`config.mk`:
```
export PLATFORM = ihp-sg13g2
export DESIGN_NAME = button_in
export DESIGN_NICKNAME = d
export VERILOG_FILES = /design/src/rtl/button_in_pkg.sv /design/src/rtl/button_in_debounce_bit.sv /design/src/rtl/button_in.sv
export SDC_FILE = /design/constraint.sdc
export NUM_CORES = 1
export LEC_CHECK = 0
export ABC_AREA = 1
export ABC_CLOCK_PERIOD_IN_PS = 2730
export BUFFER_PORTS_ARGS = -buffer_cell sg13g2_buf_2
export CAP_MARGIN = 20
export CORE_MARGIN = 18
export CORE_UTILIZATION = 55
export DETAILED_ROUTE_END_ITERATION = 10
export MAX_ROUTING_LAYER = Metal4
export PLACE_DENSITY = 0.85
export SETUP_SLACK_MARGIN = 0.1
export SYNTH_ARGS = -nofsm -noshare
export SYNTH_HDL_FRONTEND = slang
export SYNTH_SLANG_ARGS = --single-unit
```
`constraint.sdc`:
```
create_clock -name clk -period 2.73 [get_ports clk]
set_input_delay 0.6825 -clock clk [delete_from_list [all_inputs] [get_ports clk]]
set_output_delay 0.6825 -clock clk [all_outputs]
set_load 0.005 [all_outputs]
```
`src/rtl/button_in_pkg.sv`:
```
// Shared layout of the button status word and counter sizing helper for the
// push-button input port.
package button_in_pkg;

  localparam int LEVEL_LSB  = 0;
  localparam int FLAG_LSB   = 16;
  localparam int MAX_WIDTH  = 16;
  localparam int DATA_WIDTH = 32;

  // Status word as seen by the CPU: press flags in the upper half, levels below.
  typedef struct packed {
    logic [MAX_WIDTH-1:0] flags;
    logic [MAX_WIDTH-1:0] level;
  } status_t;

  // Bits needed to hold 0..value-1; never less than one bit.
  function automatic int clog2(input int value);
    int r;
    r = 0;
    for (int i = 0; i < 31; i++) begin
      if ((32'sd1 <<< i) < value) r = i + 1;
    end
    if (r < 1) r = 1;
    return r;
  endfunction

endpackage

```
`src/rtl/button_in_debounce_bit.sv`:
```
// One input bit: polarity normalize, 2-flop synchronize, then accept a level
// change only after DEBOUNCE_CYCLES consecutive mismatching samples.
module button_in_debounce_bit
  import button_in_pkg::*;
#(
  parameter int DEBOUNCE_CYCLES = 50000,
  parameter bit ACTIVE_LOW      = 1'b1
) (
  input  logic clk,
  input  logic reset,
  input  logic pin,
  output logic stable,
  output logic rise
);

  localparam int CNT_W = clog2(DEBOUNCE_CYCLES);
  localparam logic [CNT_W-1:0] CNT_MAX = CNT_W'(DEBOUNCE_CYCLES - 1);

  logic             pin_n;
  logic             sync1_q, sync1_d;
  logic             sync0_q, sync0_d;
  logic             stable_q, stable_d;
  logic [CNT_W-1:0] cnt_q, cnt_d;
  logic             accept;

  assign pin_n = ACTIVE_LOW ? ~pin : pin;

  always_comb begin
    sync1_d  = pin_n;
    sync0_d  = sync1_q;
    stable_d = stable_q;
    cnt_d    = '0;
    accept   = 1'b0;
    // Any sample matching the accepted level restarts the count.
    if (sync0_q != stable_q) begin
      if (cnt_q == CNT_MAX) begin
        accept   = 1'b1;
        stable_d = sync0_q;
        cnt_d    = '0;
      end else begin
        cnt_d = cnt_q + 1'b1;
      end
    end
  end

  // Combinational so the top-level flag and pulse register on the same edge as stable.
  assign rise   = accept & sync0_q;
  assign stable = stable_q;

  always_ff @(posedge clk or posedge reset) begin
    if (reset) begin
      sync1_q  <= 1'b0;
      sync0_q  <= 1'b0;
      stable_q <= 1'b0;
      cnt_q    <= '0;
    end else begin
      sync1_q  <= sync1_d;
      sync0_q  <= sync0_d;
      stable_q <= stable_d;
      cnt_q    <= cnt_d;
    end
  end

endmodule

```
`src/rtl/button_in.sv`:
```
// Push-button / DIP-switch input port: per-bit debounce, sticky press flags
// cleared by CPU write, and a 32-bit status word for the I/O read mux.
module button_in
  import button_in_pkg::*;
#(
  parameter int WIDTH           = 4,
  parameter int DEBOUNCE_CYCLES = 50000,
  parameter bit ACTIVE_LOW      = 1'b1
) (
  input  logic                         clk,
  input  logic                         reset,
  input  logic [WIDTH-1:0]             ext_button,
  input  logic                         clear_we,
  input  logic [WIDTH-1:0]             clear_mask,
  output logic signed [DATA_WIDTH-1:0] data,
  output logic [WIDTH-1:0]             press_pulse
);

  logic [WIDTH-1:0] stable;
  logic [WIDTH-1:0] rise;
  logic [WIDTH-1:0] clear_bits;
  logic [WIDTH-1:0] pressed_q, pressed_d;
  logic [WIDTH-1:0] pulse_q, pulse_d;
  status_t          status;

  for (genvar i = 0; i < WIDTH; i++) begin : g_bit
    button_in_debounce_bit #(
      .DEBOUNCE_CYCLES(DEBOUNCE_CYCLES),
      .ACTIVE_LOW     (ACTIVE_LOW)
    ) u_db (
      .clk   (clk),
      .reset (reset),
      .pin   (ext_button[i]),
      .stable(stable[i]),
      .rise  (rise[i])
    );
  end

  // Rise is OR'd after the clear so a same-cycle press keeps its flag.
  always_comb begin
    clear_bits = clear_we ? clear_mask : '0;
    pressed_d  = (pressed_q & ~clear_bits) | rise;
    pulse_d    = rise;
  end

  always_ff @(posedge clk or posedge reset) begin
    if (reset) begin
      pressed_q <= '0;
      pulse_q   <= '0;
    end else begin
      pressed_q <= pressed_d;
      pulse_q   <= pulse_d;
    end
  end

  always_comb begin
    status                    = '0;
    status.level[WIDTH-1:0]   = stable;
    status.flags[WIDTH-1:0]   = pressed_q;
  end

  assign data        = $signed(status);
  assign press_pulse = pulse_q;

endmodule

```
`ihp-sg13g2_excerpts/config.mk`:
```
# Excerpt of ihp-sg13g2/config.mk
# A value set with ?= is a default, which the design's own settings replace.
export DONT_USE_CELLS += \
sg13g2_lgcp_1 \
sg13g2_sighold \
sg13g2_slgcp_1 \
sg13g2_dfrbp_2
export CORE_MARGIN ?= 17.5
export PLACE_DENSITY ?= 0.65
export MIN_ROUTING_LAYER    ?= Metal2
export MAX_ROUTING_LAYER    ?= Metal5
```
`ihp-sg13g2_excerpts/tech.lef`:
```
# Excerpt of ihp-sg13g2/lef/sg13g2_tech.lef
LAYER Metal2
  TYPE ROUTING ;
  DIRECTION VERTICAL ;
  PITCH 0.48 ;
  WIDTH 0.20 ;
END Metal2
LAYER Metal3
  TYPE ROUTING ;
  DIRECTION HORIZONTAL ;
  PITCH 0.42 ;
  WIDTH 0.20 ;
END Metal3
LAYER Metal4
  TYPE ROUTING ;
  DIRECTION VERTICAL ;
  PITCH 0.48 ;
  WIDTH 0.20 ;
END Metal4
LAYER Metal5
  TYPE ROUTING ;
  DIRECTION HORIZONTAL ;
  PITCH 0.42 ;
  WIDTH 0.20 ;
END Metal5
# Excerpt of ihp-sg13g2/lef/sg13g2_stdcell.lef
SITE CoreSite
  CLASS CORE ;
  SIZE 0.48 BY 3.78 ;
END CoreSite
```
`ihp-sg13g2_excerpts/setRC.tcl`:
```
# Excerpt of ihp-sg13g2/setRC.tcl
# Resistance in kohm and capacitance in pF, per um of wire. Final timing uses extracted values instead.
set_layer_rc -layer Metal2 -resistance 2.53519E-03 -capacitance 1.69121E-04
set_layer_rc -layer Metal3 -resistance 1.54329E-03 -capacitance 1.82832E-04
set_layer_rc -layer Metal4 -resistance 6.31424E-04 -capacitance 1.66454E-04
set_layer_rc -layer Metal5 -resistance 6.84051E-04 -capacitance 8.57431E-05
set_wire_rc -signal -resistance 2.07259E-03 -capacitance 1.73072E-04
set_wire_rc -clock -resistance 2.48603E-03 -capacitance 1.44812E-04
```
`ihp-sg13g2_excerpts/cells.lib`:
```
/* Excerpt of the cell library that the flow read, with its values unchanged. Cells: for some kinds
   of gate, the type with the most total area after synthesis (run 1). Some cells of the worst setup
   path after synthesis (run 1) are included. Delay tables are given for some arcs of that path. The
   other tables are samples, cut to their first index points. Other cells, attributes and tables are
   omitted. */
/* ihp-sg13g2/lib/sg13g2_stdcell_typ_1p20V_25C.lib */
library (sg13g2_stdcell_typ_1p20V_25C) {
  delay_model : table_lookup;
  capacitive_load_unit (1,pf);
  leakage_power_unit : "1pW";
  time_unit : "1ns";
  voltage_unit : "1V";
  nom_temperature : 25;
  nom_voltage : 1.2;
  operating_conditions (sg13g2_stdcell_typ_1p20V_25C) {
    process : 1;
    temperature : 25;
    voltage : 1.2;
  }
  lu_table_template (TIMING_DELAY_7x7ds1) {
    variable_1 : input_net_transition;
    variable_2 : total_output_net_capacitance;
  }
  power_lut_template (passive_POWER_7x1ds1) {
    variable_1 : input_transition_time;
  }
  cell (sg13g2_a21oi_1) {
    area : 9.072;
    pin (Y) {
      direction : "output";
      function : "!((A1*A2)+B1)";
      timing () {
        related_pin : "A2";
        timing_sense : negative_unate;
        timing_type : combinational;
        cell_rise (TIMING_DELAY_7x7ds1) {
          index_1 ("0.0186, 0.0966, 0.174, 0.3294, 0.6408, 1.263, 2.5074");
          index_2 ("0.001, 0.0234, 0.039, 0.0648, 0.108, 0.18, 0.3");
          values ( \
            "0.0549455, 0.186451, 0.276798, 0.42621, 0.675843, 1.09195, 1.7847", \
            "0.0831245, 0.219637, 0.310125, 0.459486, 0.709508, 1.12567, 1.81979", \
            "0.100136, 0.247476, 0.338835, 0.488364, 0.738427, 1.15533, 1.84734", \
            "0.12236, 0.296557, 0.393826, 0.546295, 0.796906, 1.21322, 1.90683", \
            "0.149599, 0.375366, 0.487611, 0.654506, 0.914106, 1.33362, 2.02739", \
            "0.180584, 0.486707, 0.627909, 0.826543, 1.11728, 1.56075, 2.26428", \
            "0.221985, 0.635455, 0.826465, 1.08257, 1.43728, 1.94731, 2.70578" \
          );
        }
      }
    }
    pin (A1) {
      direction : "input";
      capacitance : 0.00301392;
    }
    pin (A2) {
      direction : "input";
      capacitance : 0.00304949;
    }
    pin (B1) {
      direction : "input";
      capacitance : 0.00287829;
    }
  }
  cell (sg13g2_dfrbpq_1) {
    area : 48.9888;
    cell_leakage_power : 510.516;
    pin (Q) {
      direction : "output";
      function : "IQ";
    }
    pin (CLK) {
      direction : "input";
      capacitance : 0.00276968;
      internal_power () {
        rise_power (passive_POWER_7x1ds1) {
          index_1 ("0.0186, 0.0966");
          values ( \
            "0.0110468, 0.0106605" \
          );
        }
      }
    }
    pin (D) {
      direction : "input";
      capacitance : 0.00141962;
    }
    pin (RESET_B) {
      direction : "input";
      capacitance : 0.00508666;
    }
    ff (IQ,IQN) {
      clear : "RESET_B'";
      clocked_on : "CLK";
      next_state : "D";
    }
  }
  cell (sg13g2_inv_1) {
    area : 5.4432;
    cell_leakage_power : 63.0032;
    pin (Y) {
      direction : "output";
      function : "!(A)";
    }
    pin (A) {
      direction : "input";
      capacitance : 0.00286745;
    }
  }
  cell (sg13g2_nand4_1) {
    area : 10.8864;
    pin (Y) {
      direction : "output";
      function : "!(A*B*C*D)";
      timing () {
        related_pin : "A";
        timing_sense : negative_unate;
        timing_type : combinational;
        cell_fall (TIMING_DELAY_7x7ds1) {
          index_1 ("0.0186, 0.0966, 0.174, 0.3294, 0.6408, 1.263, 2.5074");
          index_2 ("0.001, 0.0234, 0.039, 0.0648, 0.108, 0.18, 0.3");
          values ( \
            "0.0571422, 0.23621, 0.358715, 0.560983, 0.899797, 1.46363, 2.40448", \
            "0.0832838, 0.269501, 0.392465, 0.595222, 0.934148, 1.49842, 2.43911", \
            "0.101703, 0.302745, 0.426483, 0.629321, 0.968394, 1.53301, 2.47339", \
            "0.128065, 0.362824, 0.492718, 0.69756, 1.03638, 1.60097, 2.54196", \
            "0.166688, 0.458366, 0.607765, 0.829731, 1.17673, 1.74079, 2.68016", \
            "0.222943, 0.598115, 0.783269, 1.04512, 1.43144, 2.02012, 2.9652", \
            "0.306275, 0.798252, 1.03454, 1.36326, 1.83016, 2.50546, 3.51282" \
          );
        }
      }
    }
    pin (A) {
      direction : "input";
      capacitance : 0.00287103;
    }
    pin (B) {
      direction : "input";
      capacitance : 0.00301034;
    }
    pin (C) {
      direction : "input";
      capacitance : 0.00302907;
    }
    pin (D) {
      direction : "input";
      capacitance : 0.00299934;
    }
  }
  cell (sg13g2_nor2_1) {
    area : 7.2576;
    cell_leakage_power : 82.9235;
    pin (Y) {
      direction : "output";
      function : "!(A+B)";
    }
    pin (A) {
      direction : "input";
      capacitance : 0.00304068;
    }
    pin (B) {
      direction : "input";
      capacitance : 0.00291906;
    }
  }
  cell (sg13g2_nor3_2) {
    area : 16.3296;
    pin (Y) {
      direction : "output";
      function : "!(A+B+C)";
      timing () {
        related_pin : "C";
        timing_sense : negative_unate;
        timing_type : combinational;
        cell_rise (TIMING_DELAY_7x7ds1) {
          index_1 ("0.0186, 0.0966, 0.174, 0.3294, 0.6408, 1.263, 2.5074");
          index_2 ("0.001, 0.0468, 0.078, 0.1296, 0.216, 0.36, 0.6");
          values ( \
            "0.0462979, 0.253526, 0.390759, 0.617562, 0.997037, 1.62928, 2.68308", \
            "0.0695274, 0.282839, 0.420789, 0.648393, 1.02916, 1.66096, 2.71514", \
            "0.0837911, 0.313448, 0.451341, 0.678827, 1.05892, 1.69223, 2.74592", \
            "0.103388, 0.372808, 0.514885, 0.74282, 1.1224, 1.75539, 2.80949", \
            "0.131708, 0.469908, 0.631673, 0.872589, 1.25616, 1.88833, 2.94145", \
            "0.171893, 0.606864, 0.806901, 1.08925, 1.50625, 2.1514, 3.20189", \
            "0.229713, 0.794729, 1.05377, 1.40776, 1.91268, 2.63493, 3.73142" \
          );
        }
      }
    }
    pin (A) {
      direction : "input";
      capacitance : 0.00575969;
    }
    pin (B) {
      direction : "input";
      capacitance : 0.0057518;
    }
    pin (C) {
      direction : "input";
      capacitance : 0.00557185;
    }
  }
}
```
* After elaboration in Yosys (flattened, before gate mapping) *
Cells that the tools add are included.

operators by class
  reductions and logical operators = 4
  eq/ne operators = 8
  mux-type cells = 17
  add/subtract/negate cells = 4
  bitwise gates (word level) = 11

operators by type and width
  operator                                                          count
  16-bit 2-to-1 mux                                                 8
  16-bit by 1-bit adder with 16-bit output (second input constant)  4
  16-bit equality test (second input constant)                      4
  1-bit 2-to-1 mux                                                  8
  2-bit AND reduction                                               4
  1-bit AND                                                         4
  4-bit AND                                                         1
  4-bit 2-to-1 mux                                                  1
  1-bit != test                                                     4
  1-bit NOT                                                         4
  4-bit NOT                                                         1
  4-bit OR                                                          1

storage, ports and cells
  flip-flop bits (word level) = 84
  bits of input ports = 11
  logic and storage cells = 62

* Logic depth before layout (Yosys ltp) *
Gate-level depths: netlist (run 1).

  word-level depth = 5
  mapped depth = 15
  depth with buffers taken out = 15

* Cells and area by module *
From an unflattened synthesis (run 1), not the netlist that was laid out.

unflattened totals
  cell total of the unflattened synthesis = 422
  area total of the unflattened synthesis = 6921.9 sq um

by module, submodules not included
  module                  instances  sequential area each (sq um)  area each (sq um)  cells an instance
  button_in_debounce_bit  4          930.8                         1547.7             93
  button_in               1          391.9                         731.2              50

* Worst setup path after synthesis (run 1) *
Ideal clock, no wire load.

  path kind = register to register
  start = register g_bit[0].u_db.cnt_q[0]
  end = register g_bit[0].u_db.cnt_q[15]
  cell stages (with the launch flop) = 9
  arrival = 1166 ps
  path buffers = 0
  library setup time = 124 ps
  setup slack = 1440 ps
  cell sequence = dfrbpq_1 -> nand2_2 -> nor3_2 -> nand4_1 -> nor3_2 -> nand4_1 -> nor3_2 -> nand3_1 -> a21oi_1

on the way
  word-level cells in the longest chain between the ends = 3
  elaborated cells on any way between the ends = 4

ends and longest elaborated chain
  what                                                                                     line                                                        RTL
  start: declaration                                                                       button_in_debounce_bit.sv:23                                logic [CNT_W-1:0] cnt_q, cnt_d;
  start signal: assignment                                                                 button_in_debounce_bit.sv:60                                cnt_q <= cnt_d;
  16-bit by 1-bit adder with 16-bit output / 16-bit equality test (equally long branches)  button_in_debounce_bit.sv:41, button_in_debounce_bit.sv:36
  16-bit 2-to-1 mux *                                                                      button_in_debounce_bit.sv:36                                if (cnt_q == CNT_MAX) begin
  16-bit 2-to-1 mux *                                                                      button_in_debounce_bit.sv:35                                if (sync0_q != stable_q) begin
  net g_bit[0].u_db.cnt_d[15]                                                              button_in_debounce_bit.sv:23

The timed path passes the listed nets; every way through them passes the cells marked *.
A chain may end at the register's enable or synchronous reset.

* Worst setup path after layout (run 1) *
  start = register g_bit[1].u_db.cnt_q[0]
  end = register g_bit[1].u_db.cnt_q[15]

on the way
  word-level cells in the longest chain between the ends = 3
  elaborated cells on any way between the ends = 4

ends and longest elaborated chain
  what                                                                                     line
  start: declaration                                                                       button_in_debounce_bit.sv:23
  start signal: assignment                                                                 button_in_debounce_bit.sv:60
  16-bit by 1-bit adder with 16-bit output / 16-bit equality test (equally long branches)  button_in_debounce_bit.sv:41, button_in_debounce_bit.sv:36
  16-bit 2-to-1 mux *                                                                      button_in_debounce_bit.sv:36
  16-bit 2-to-1 mux *                                                                      button_in_debounce_bit.sv:35
  net g_bit[1].u_db.cnt_d[15]                                                              button_in_debounce_bit.sv:23

Marks and branches as above.

* Cells and area after synthesis (run 1), for the excerpt's cell types *
instances and area
  library cell                   count  area of all instances (sq um)
  dfrbpq_1                       84     4115.1
  nor2_1                         82     595.1
  inv_1                          58     315.7
  nor3_2                         6      98.0
  nand4_1                        7      76.2
  a21oi_1                        1      9.1
  types not in the excerpt (15)  179    1623.9
  all cells                      417    6833.0

* Worst setup path after synthesis (run 1), arc by arc *
Ideal clock, no wire load.

start of the path
  path kind = register to register
  clock arrival at the launching flip-flop = 0.0000 ns

arcs
  library cell  timing arc  transitions   input slew (ns)  load capacitance (pF)  cell delay (ns)
  dfrbpq_1      CLK to Q    rise to rise  0.0000           0.0120                 0.1792
  nand2_2       B to Y      rise to fall  0.0592           0.0111                 0.0693
  nor3_2        C to Y      fall to rise  0.0495           0.0150                 0.1194
  nand4_1       A to Y      rise to fall  0.1318           0.0111                 0.1783
  nor3_2        C to Y      fall to rise  0.1674           0.0118                 0.1364
  nand4_1       A to Y      rise to fall  0.1288           0.0111                 0.1774
  nor3_2        C to Y      fall to rise  0.1670           0.0124                 0.1392
  nand3_1       A to Y      rise to fall  0.1321           0.0030                 0.0908
  a21oi_1       A2 to Y     fall to rise  0.0691           0.0014                 0.0757

end of the path
  arrival = 1.1658 ns
  required time = 2.6059 ns
  setup slack = 1.4401 ns

==> flow_summary.json, run 1 <==
{
  "via_per_inst": 5.456,
  "clk_latency_ps": 330,
  "r2r_cells": 15,
  "synth.distinct_cells": 21,
  "finalClockSkew_ps": 3.691,
  "drt-initial-drc-count": 105,
  "p_int_uw": 2148,
  "ys_warn_count": 1,
  "end_kind": "flop",
  "dieArea_mm2": 0.02174,
  "pin_count": 47,
  "violations": "max-fanout violations",
  "finalCriticalPeriod_ps": 1546,
  "placed_area_mm2": 0.007107,
  "drc": 0,
  "powerDensity_mw_per_mm2": 332.2,
  "drt-total-wl_mm": 9.640,
  "grt-ovfl-total": 0,
  "num_vias": 2608,
  "leakagePower_uw": 0.3241,
  "crit_slowest_cell": "dfrbpq_1",
  "grt_pass1_vias": 2846,
  "numCtsBuffers": 17,
  "synth_top_area_frac": 0.6022,
  "setup_viol": 0,
  "final_area_mm2": 0.007564,
  "synth_area_leader_cell": "dfrbpq_1",
  "status": "finished, violations left",
  "critPathKind": "reg2reg",
  "ir_worst_vdd_uv": 2721,
  "clock_sinks": 84,
  "maxSlewHeadroom": 0.9046,
  "finalPower_uw": 2513,
  "maxSlewViolCount": 0,
  "io_buffers": 22,
  "die_x_um": 147.5,
  "tightest_slew_ps": 239.3,
  "critPathMaxFanout": 3,
  "diodes": 0,
  "grt_pass1_wl_mm": 16.44,
  "seqPwrFrac": 0.670,
  "slowest_delay_ps": 220,
  "hold_viol_final": 0,
  "ant_nets": 0,
  "synthFlopType": "dfrbpq_1",
  "cap_violations": 0,
  "syn2layout_area_growth_pct": 10.70,
  "setup_tns_ps": 0,
  "whs_path_depth": 0,
  "drt_first_pass_iters": 4,
  "gp_congestion": 0.6505,
  "grt.total_usage": 0.09240,
  "cp_cell_sequence": "nand2_2 -> nor2b_2 -> nand2_1 -> nor2b_2 -> nand2_2 -> nor2b_2 -> nand2_2 -> nor2_2 -> nand2_2 -> nor3_2 -> nand2_1 -> nor2b_2 -> nand2_1 -> nand2_1 -> nor2_1",
  "power.switching_uw": 364.6,
  "clk_path_buf_depth": 2,
  "grt_setup_unrepaired": "no",
  "startpoint_type": "flop",
  "nNetsFinal": 479,
  "ys_seq_area_frac": 0.6022,
  "rows": 29,
  "cts_hold_buf": 0,
  "grt_max_degree": 17,
  "ys_top_cells_by_area": "dfrbpq_1 (60%), nor2_1 (8.7%), nor3_1 (8.0%)",
  "antenna_found_initial": 0,
  "start_util": 0.5622,
  "swShare": 0.1451,
  "synth_most_common_cell": "dfrbpq_1",
  "avgSynthCellArea_um2": 16.39,
  "ys_ff_latch": 84,
  "synthCells": 417,
  "pre_cts_ws_ps": 1154,
  "htree_levels": 4,
  "postCtsSetupBuffers": 0,
  "cts_tree": "built",
  "setup_ws_ps": 1184,
  "route.detailed.wl_per_inst_um": 20.17,
  "core-area_mm2": 0.01215,
  "fin_crit_sh": 0.5662,
  "fmax_ghz": 0.6470,
  "power_frac_clock": 0.308,
  "hp-class": "reg2reg",
  "taps": 0,
  "worstPathRequired_ps": 2950,
  "finalCoreUtilization": 0.6223,
  "syn_area_mm2": 0.006833,
  "cts_root_buffer": "buf_4",
  "layout-drive-gt1-share": 0.1527,
  "yosys-top-cells-count": "dfrbpq_1 (84), nor2_1 (82), nor3_1 (60), inv_1 (58), nand2_1 (34)",
  "cts.clk_slew.worst_paths_ps": 40,
  "die_h_um": 147.5,
  "drv_fanout": 1,
  "worstPathArrival_ps": 1770,
  "power_frac_comb": 0.022,
  "dp_hpwl_mm": 7.456,
  "post_cts_resized": 0
}
-- critical path: cells and delay by family, from the launching register on --
family           cells  cell delay [ps]
DFF                  1              220
and+or+nand+nor     15             1230
-- state kept, by name, summed over array words and instances (netlist names) --
signal              flops
g_bit.u_db.stable       4
g_bit.u_db.sync0_q      4
pressed_q               4
g_bit.u_db.cnt_q       64
press_pulse             4
g_bit.u_db.sync0_d      4
-- metrics by stage --
| step | hold slack [ps] | instances |
|---|---|---|
| finish | 190.5 | 478 |
| detailed placement | 184.5 | 449 |
| global placement | 184.5 | 449 |
| global route | 198.0 | 478 |
| CTS | 193.2 | 478 |
| floorplan | 183.6 | 440 |
-- routing by layer --
metal	global-route usage	vias to the layer above	part of all wire	routed length [um]
Metal4	0.001494	0	0.024	236
Metal5	-	-	0	0
Metal2	0.1686	1130	0.56	5377
Metal3	0.1036	37	0.42	4026
Metal1	-	1441	-	-
-- cell families after synthesis --
kind of cell           Yosys count  share of synthesized area
buffers and inverters           88                    0.07807
flip-flops                      84                     0.6022
AND/OR/NAND/NOR                232                     0.2974
AO/OA/AOI/OAI                    8                    0.01275
other                            1                   0.001062
XOR/XNOR                         4                   0.008497
-- placed cells by master, fill, tap and decap left out --
cell type / synthesis / routed
dfrbpq_1: 84 / 84
nor2_1: 82 / 82
inv_1: 58 / 70
nor3_1: 60 / 60
nand2_1: 34 / 34
tielo: 1 / 24
buf_2: 0 / 23
buf_8: 0 / 16
buf_1: 30 / 16
nand2_2: 12 / 12
nor2b_2: 12 / 12
nand4_1: 7 / 7
nor3_2: 6 / 6
nor2b_1: 5 / 5
xor2_1: 4 / 4
nor4_1: 4 / 4
nand3_1: 4 / 4
a21o_1: 4 / 4
nor2_2: 3 / 3
o21ai_1: 3 / 3
nand2b_1: 2 / 2
and3_1: 1 / 1
a21oi_1: 1 / 1
buf_4: 0 / 1
-- cell type report --
cell class,instances,area [um^2]
flip-flops and latches,84,4115
multi-input cells,244,2177
clock buffers,17,391.9
fillers,609,4590
repair buffers,39,324.8
tie cells,24,174.2
inverters,58,315.7
clock inverters,12,65.32
-- power by group through the flow --
stage               Clock [uW]  Sequential (uW)  Combinational, uW
floorplan                    0             1700               40.6
global placement             0             1700               51.3
detailed placement           0             1700               53.9
CTS                        790             1680               54.2
global route               844             1680               63.1
finish                     774             1680               54.7
-- path summary, 6_finish.rpt --
path / start / to / slack, ps
worst max-delay path: g_bit[1].u_db.cnt_q[0]$_DFF_PP0_ / g_bit[1].u_db.cnt_q[15]$_DFF_PP0_ / 1180
worst min-delay path: g_bit[2].u_db.sync0_d$_DFF_PP0_ / g_bit[2].u_db.sync0_q$_DFF_PP0_ / 190
worst max register to register: g_bit[1].u_db.cnt_q[0]$_DFF_PP0_ / g_bit[1].u_db.cnt_q[15]$_DFF_PP0_ / 1180
worst min register to register: g_bit[2].u_db.sync0_d$_DFF_PP0_ / g_bit[2].u_db.sync0_q$_DFF_PP0_ / 190
max in group asynchronous: reset / g_bit[1].u_db.stable$_DFFE_PP0P_ / 1510
min in group asynchronous: reset / g_bit[3].u_db.cnt_q[2]$_DFF_PP0_ / 630
Note: power is estimated with default switching activity, not from simulation.
==> inputs of run 2 (changes only) <==
--- a/config.mk
+++ b/config.mk
@@ -6,7 +6,7 @@
 export NUM_CORES = 1
 export LEC_CHECK = 0
 export ABC_AREA = 1
-export ABC_CLOCK_PERIOD_IN_PS = 2730
+export ABC_CLOCK_PERIOD_IN_PS = 1530
 export BUFFER_PORTS_ARGS = -buffer_cell sg13g2_buf_2
 export CAP_MARGIN = 20
 export CORE_MARGIN = 18
==> constraint.sdc (replaced) <==
create_clock -name clk -period 1.53 [get_ports clk]
set_input_delay 0.3825 -clock clk [delete_from_list [all_inputs] [get_ports clk]]
set_output_delay 0.3825 -clock clk [all_outputs]
set_load 0.005 [all_outputs]
==> flow_summary.json, run 2 (synthesis gave the netlist of run 1 again) <==
{
  "end_kind": "flop",
  "power_frac_clock": 0.306,
  "drt-total-wl_mm": 10.19,
  "critPathMaxFanout": 4,
  "power_frac_comb": 0.023,
  "setup_viol": 0,
  "worstPathRequired_ps": 1750,
  "cts_tree": "built",
  "syn2layout_area_growth_pct": 15.14,
  "grt_pass1_vias": 2827,
  "setup_tns_ps": 0,
  "core-area_mm2": 0.01215,
  "dieArea_mm2": 0.02174,
  "hp-class": "in2reg",
  "startpoint_type": "flop",
  "maxSlewViolCount": 0,
  "drt_first_pass_iters": 4,
  "antenna_found_initial": 0,
  "layout-drive-gt1-share": 0.1840,
  "start_util": 0.5622,
  "worst-path-buf-inv": 1,
  "register_area_mm2": 0.004130,
  "seqPwrFrac": 0.671,
  "layout_common_cells": "nor2_1 (82), dfrbpq_1 (76), inv_1 (69)",
  "powerDensity_mw_per_mm2": 570.5,
  "cp_cell_sequence": "nand2_2 -> nor3_2 -> nand4_1 -> buf_2 -> nor3_2 -> nand4_1 -> nor3_2 -> nand2_1 -> nand2_1 -> a21oi_1",
  "cts_root_buffer": "buf_4",
  "slowest_delay_ps": 190,
  "wl_metal3_mm": 4.251,
  "nNetsFinal": 512,
  "wl_metal4_um": 188,
  "mostFrequentLayoutCell": "nor2_1",
  "grt_pass1_wl_mm": 16.38,
  "largest_register": "g_bit.u_db.cnt_q",
  "status": "finished, violations left",
  "route.detailed.wl_per_inst_um": 19.93,
  "fin_crit_sh": 0.9074,
  "ant_nets": 0,
  "dp_hpwl_mm": 7.466,
  "largest_reg_flops": 64,
  "pin_count": 47,
  "critPathKind": "reg2reg",
  "worstHoldStart": "ext_button[3]",
  "fmax_ghz": 0.7203,
  "finalClockSkew_ps": 4.576,
  "numCtsBuffers": 17,
  "io_buffers": 22,
  "path_common_cell": "nor3_2",
  "power.switching_uw": 644.7,
  "diodes": 0,
  "die_h_um": 147.5,
  "worstPathArrival_ps": 1600,
  "violations": "max-fanout violations",
  "clk_latency_ps": 330,
  "grt.total_usage": 0.09149,
  "ir_worst_vdd_uv": 10240,
  "taps": 0,
  "hold_viol_final": 0,
  "crit_slowest_cell": "dfrbpq_2",
  "multi_input_area_mm2": 0.002214,
  "rr_startpoint": "g_bit[0].u_db.cnt_q[1]$_DFF_PP0_",
  "via_per_inst": 5.419,
  "tightest_slew_ps": 220.4,
  "metal2Wirelength_mm": 5.747,
  "swShare": 0.1436,
  "cts.clk_slew.worst_paths_ps": 30,
  "finalCriticalPeriod_ps": 1388,
  "drv_fanout": 1,
  "n_fill_cell": 573,
  "clock_sinks": 84,
  "final_area_mm2": 0.007867,
  "clk_path_buf_depth": 2,
  "drc": 0,
  "grt_max_degree": 17,
  "num_vias": 2769,
  "gp_congestion": 0.6387,
  "grt-ovfl-total": 0,
  "p_int_uw": 3843,
  "crit_start": "g_bit[0].u_db.cnt_q[1]$_DFF_PP0_",
  "drt-initial-drc-count": 161,
  "cap_violations": 0,
  "leakagePower_uw": 0.3126,
  "htree_levels": 4,
  "placed_area_mm2": 0.007125,
  "worst_path_dominant_cell_family": "simple AND/OR/NAND/NOR gates",
  "grt_setup_unrepaired": "yes",
  "maxSlewHeadroom": 0.9121,
  "rows": 29,
  "die_x_um": 147.5
}
## run 2: final timing paths
check / depth (start not counted) / slack, ps / to
setup / recovery: 10 / 140 / g_bit[0].u_db.cnt_q[15]$_DFF_PP0_
hold / removal: 2 / 150 / g_bit[3].u_db.sync0_d$_DFF_PP0_
setup reg to reg: 10 / 140 / g_bit[0].u_db.cnt_q[15]$_DFF_PP0_
hold reg to reg: 0 / 190 / g_bit[0].u_db.sync0_q$_DFF_PP0_
max in group asynchronous: 4 / 790 / g_bit[0].u_db.cnt_q[10]$_DFF_PP0_
min in group asynchronous: 2 / 310 / g_bit[1].u_db.cnt_q[15]$_DFF_PP0_
## run 2: power groups by stage
| stage | clock (uW) | combinational [uW] | sequential [uW] |
|---|---|---|---|
| final | 1370 | 105 | 3010 |
| after global routing | 1500 | 122 | 3010 |
| after CTS | 1400 | 98.0 | 3000 |
| after detailed placement | 0 | 97.6 | 3040 |
| after global placement | 0 | 94.6 | 3030 |
| after floorplan | 0 | 72.5 | 3030 |
## run 2: worst register-to-register path, stage delays in order (launching register included)
cell,delay [ps]
dfrbpq_2,190
nand2_2,70
nor3_2,110
nand4_1,100
buf_2,110
nor3_2,120
nand4_1,190
nor3_2,190
nand2_1,100
nand2_1,50
a21oi_1,60
## run 2: final cells by class
cell class,instances,share of cell area
inverter,58,0.04036
clock inverter,12,0.008303
tie,24,0.02214
clock buffer,17,0.04982
sequential,84,0.5249
multi-input combinational,244,0.2814
timing repair buffer,72,0.07311
## run 2: what timing repair did
action | CTS | global route
setup endpoints to repair | 8 | 15
hold buffers | 0 | 0
gates resized for setup | 4 | 13
setup buffers | 5 | 27
pin swaps | 5 | 20
## run 2: per-layer routing
layer | part of all wire | GRT usage | up-vias
Metal4 | 0.018 | 0.0002134 | 0
Metal3 | 0.42 | 0.09625 | 49
Metal5 | 0 | - | -
Metal2 | 0.56 | 0.1765 | 1203
Metal1 | - | - | 1517
## run 2: metrics by stage
step                      setup slack, ps  hold WS (ps)  power [uW]  utilization  std cells
after floorplan                     207.7         183.6        3107            -        440
after global placement              132.8         184.4        3129       0.5862        450
after detailed placement            45.55         184.5        3134       0.5862        450
after CTS                           94.02         138.2        4504       0.6280        484
after global routing                3.010         122.1        4631       0.6473        511
final                               141.7         151.1        4488       0.6473        511
==> inputs of run 3 (changes only) <==
--- a/config.mk
+++ b/config.mk
@@ -12,6 +12,7 @@
 export CORE_MARGIN = 18
 export CORE_UTILIZATION = 55
 export DETAILED_ROUTE_END_ITERATION = 10
+export GPL_TIMING_DRIVEN = 0
 export MAX_ROUTING_LAYER = Metal4
 export PLACE_DENSITY = 0.85
 export SETUP_SLACK_MARGIN = 0.1
==> flow_summary.json, run 3 (synthesis gave the netlist of run 1 again) <==
{
  "pre_cts_ws_ps": 16.79,
  "slowest_delay_ps": 200,
  "syn2layout_area_growth_pct": 19.84,
  "cts_root_buffer": "buf_4",
  "power.switching_uw": 654.7,
  "largest_register": "g_bit.u_db.cnt_q",
  "fmax_ghz": 0.6934,
  "io_buffers": 22,
  "via_per_inst": 5.578,
  "cts_tree": "built",
  "powerDensity_mw_per_mm2": 550.2,
  "status": "finished, violations left",
  "num_vias": 3068,
  "placed_cells": 480,
  "maxSlewViolCount": 0,
  "hold_viol_final": 0,
  "route.detailed.wl_per_inst_um": 21.18,
  "setup_ws_ps": 87.74,
  "end_kind": "flop",
  "hold_slack_ps": 149.7,
  "wl_metal3_mm": 4.579,
  "grt-ovfl-total": 0,
  "worstPathArrival_ps": 1650,
  "power_frac_comb": 0.027,
  "drt-initial-drc-count": 168,
  "worstPathRequired_ps": 1740,
  "layout-drive-gt1-share": 0.1836,
  "drt_first_pass_iters": 4,
  "clk_latency_ps": 340,
  "diodes": 0,
  "swShare": 0.1453,
  "final_cells": 550,
  "p_int_uw": 3850,
  "start_util": 0.5622,
  "die_h_um": 147.5,
  "register_area_mm2": 0.004128,
  "n_fill_cell": 564,
  "critPathMaxFanout": 3,
  "power_frac_clock": 0.305,
  "cap_violations": 0,
  "core-area_mm2": 0.01215,
  "clk_path_buf_depth": 2,
  "violations": "max-fanout violations",
  "layout_common_cells": "buf_1 (86), nor2_1 (80), dfrbpq_1 (77)",
  "metal2Wirelength_mm": 6.649,
  "startpoint_type": "flop",
  "grt_pass1_vias": 2938,
  "multi_input_area_mm2": 0.002257,
  "mostFrequentLayoutCell": "buf_1",
  "r2r_cells": 15,
  "tightest_slew_ps": 235.3,
  "grt.total_usage": 0.1042,
  "drt-total-wl_mm": 11.65,
  "whs_path_depth": 2,
  "taps": 0,
  "grt_setup_unrepaired": "yes",
  "finalClockSkew_ps": 5.183,
  "rows": 29,
  "crit_slowest_cell": "dfrbpq_2",
  "maxSlewHeadroom": 0.9061,
  "ir_worst_vdd_uv": 4398,
  "die_x_um": 147.5,
  "wl_metal4_um": 421,
  "drc": 0,
  "largest_reg_flops": 64,
  "finalCriticalPeriod_ps": 1442,
  "leakagePower_uw": 0.2966,
  "numCtsBuffers": 17,
  "clock_sinks": 84,
  "gp_congestion": 0.6450,
  "dieArea_mm2": 0.02174,
  "setup_viol": 0,
  "dp_hpwl_mm": 8.169,
  "fin_crit_sh": 0.9427,
  "nNetsFinal": 551,
  "seqPwrFrac": 0.668,
  "drv_fanout": 1,
  "critPathKind": "reg2reg",
  "hp-class": "in2reg",
  "antenna_found_initial": 0,
  "cts.clk_slew.worst_paths_ps": 30,
  "grt_pass1_wl_mm": 18.42,
  "pin_count": 47,
  "cts_hold_buf": 0,
  "grt_max_degree": 17,
  "ant_nets": 0,
  "path_common_cell": "nand2_2",
  "htree_levels": 4,
  "cp_cell_sequence": "nand2_2 -> nor2b_2 -> nand2_2 -> nor2b_2 -> nand2_2 -> nor2b_2 -> nand2_2 -> nor2_2 -> nand2_2 -> nor3_2 -> nand2_2 -> buf_1 -> inv_2 -> nor2_1 -> nor3_2"
}
run 3: what timing repair did:
item                       in CTS  in global routing
gates resized for setup         4                 24
setup endpoints to repair      10                 18
setup buffers                  13                 28
pin swaps                       9                 21
run 3: metal layers:
| metal | share of wire | track usage | up-vias |
|---|---|---|---|
| Metal4 | 0.036 | 0 | 0 |
| Metal2 | 0.57 | 0.2030 | 1374 |
| Metal5 | 0 | - | - |
| Metal1 | - | - | 1600 |
| Metal3 | 0.39 | 0.1084 | 94 |
run 3: worst paths after layout:
kind	from	end	slack (ps)
min	ext_button[0]	g_bit[0].u_db.sync0_d$_DFF_PP0_	150
max in group asynchronous	reset	g_bit[2].u_db.cnt_q[0]$_DFF_PP0_	580
min reg2reg	g_bit[0].u_db.sync0_d$_DFF_PP0_	g_bit[0].u_db.sync0_q$_DFF_PP0_	190
min in group asynchronous	reset	pressed_q[2]$_DFF_PP0_	420
max reg2reg	g_bit[2].u_db.cnt_q[1]$_DFF_PP0_	g_bit[2].u_db.cnt_q[14]$_DFF_PP0_	90
max	g_bit[2].u_db.cnt_q[1]$_DFF_PP0_	g_bit[2].u_db.cnt_q[14]$_DFF_PP0_	90
run 3: per-stage QoR:
step	total power [uW]	util	cell area (um^2)	TNS (ps)
3_3_place_gp	3135	0.5925	7201	-8702
2_1_floorplan	3107	-	7002	0
3_5_place_dp	3149	0.6032	7332	0
4_1_cts	4520	0.6498	7898	0
5_1_grt	4649	0.6737	8188	-20.70
6_report	4505	0.6737	8188	0
run 3: layout make-up:
| class | instances | area share |
|---|---|---|
| flip-flops and latches | 84 | 0.5041 |
| multi-input cells | 244 | 0.2756 |
| repair buffers | 81 | 0.07733 |
| clock buffers | 17 | 0.04786 |
| inverters | 58 | 0.03922 |
| plain buffers | 30 | 0.02659 |
| tie cells | 24 | 0.02127 |
| clock inverters | 12 | 0.007977 |
run 3: power groups by stage:
stage / Clock, uW / Combinational (uW) / Sequential (uW)
finish: 1370 / 121 / 3010
global route: 1500 / 139 / 3010
detailed placement: 0 / 112 / 3040
global placement: 0 / 96.4 / 3040
CTS: 1400 / 114 / 3000
floorplan: 0 / 72.5 / 3030
run 3: worst max-delay path: cells and delay by family (launching register included):
| kind | cells | cell delay, ps |
|---|---|---|
| buffers and inverters | 2 | 130 |
| flip-flops | 1 | 200 |
| AND/OR/NAND/NOR | 13 | 990 |
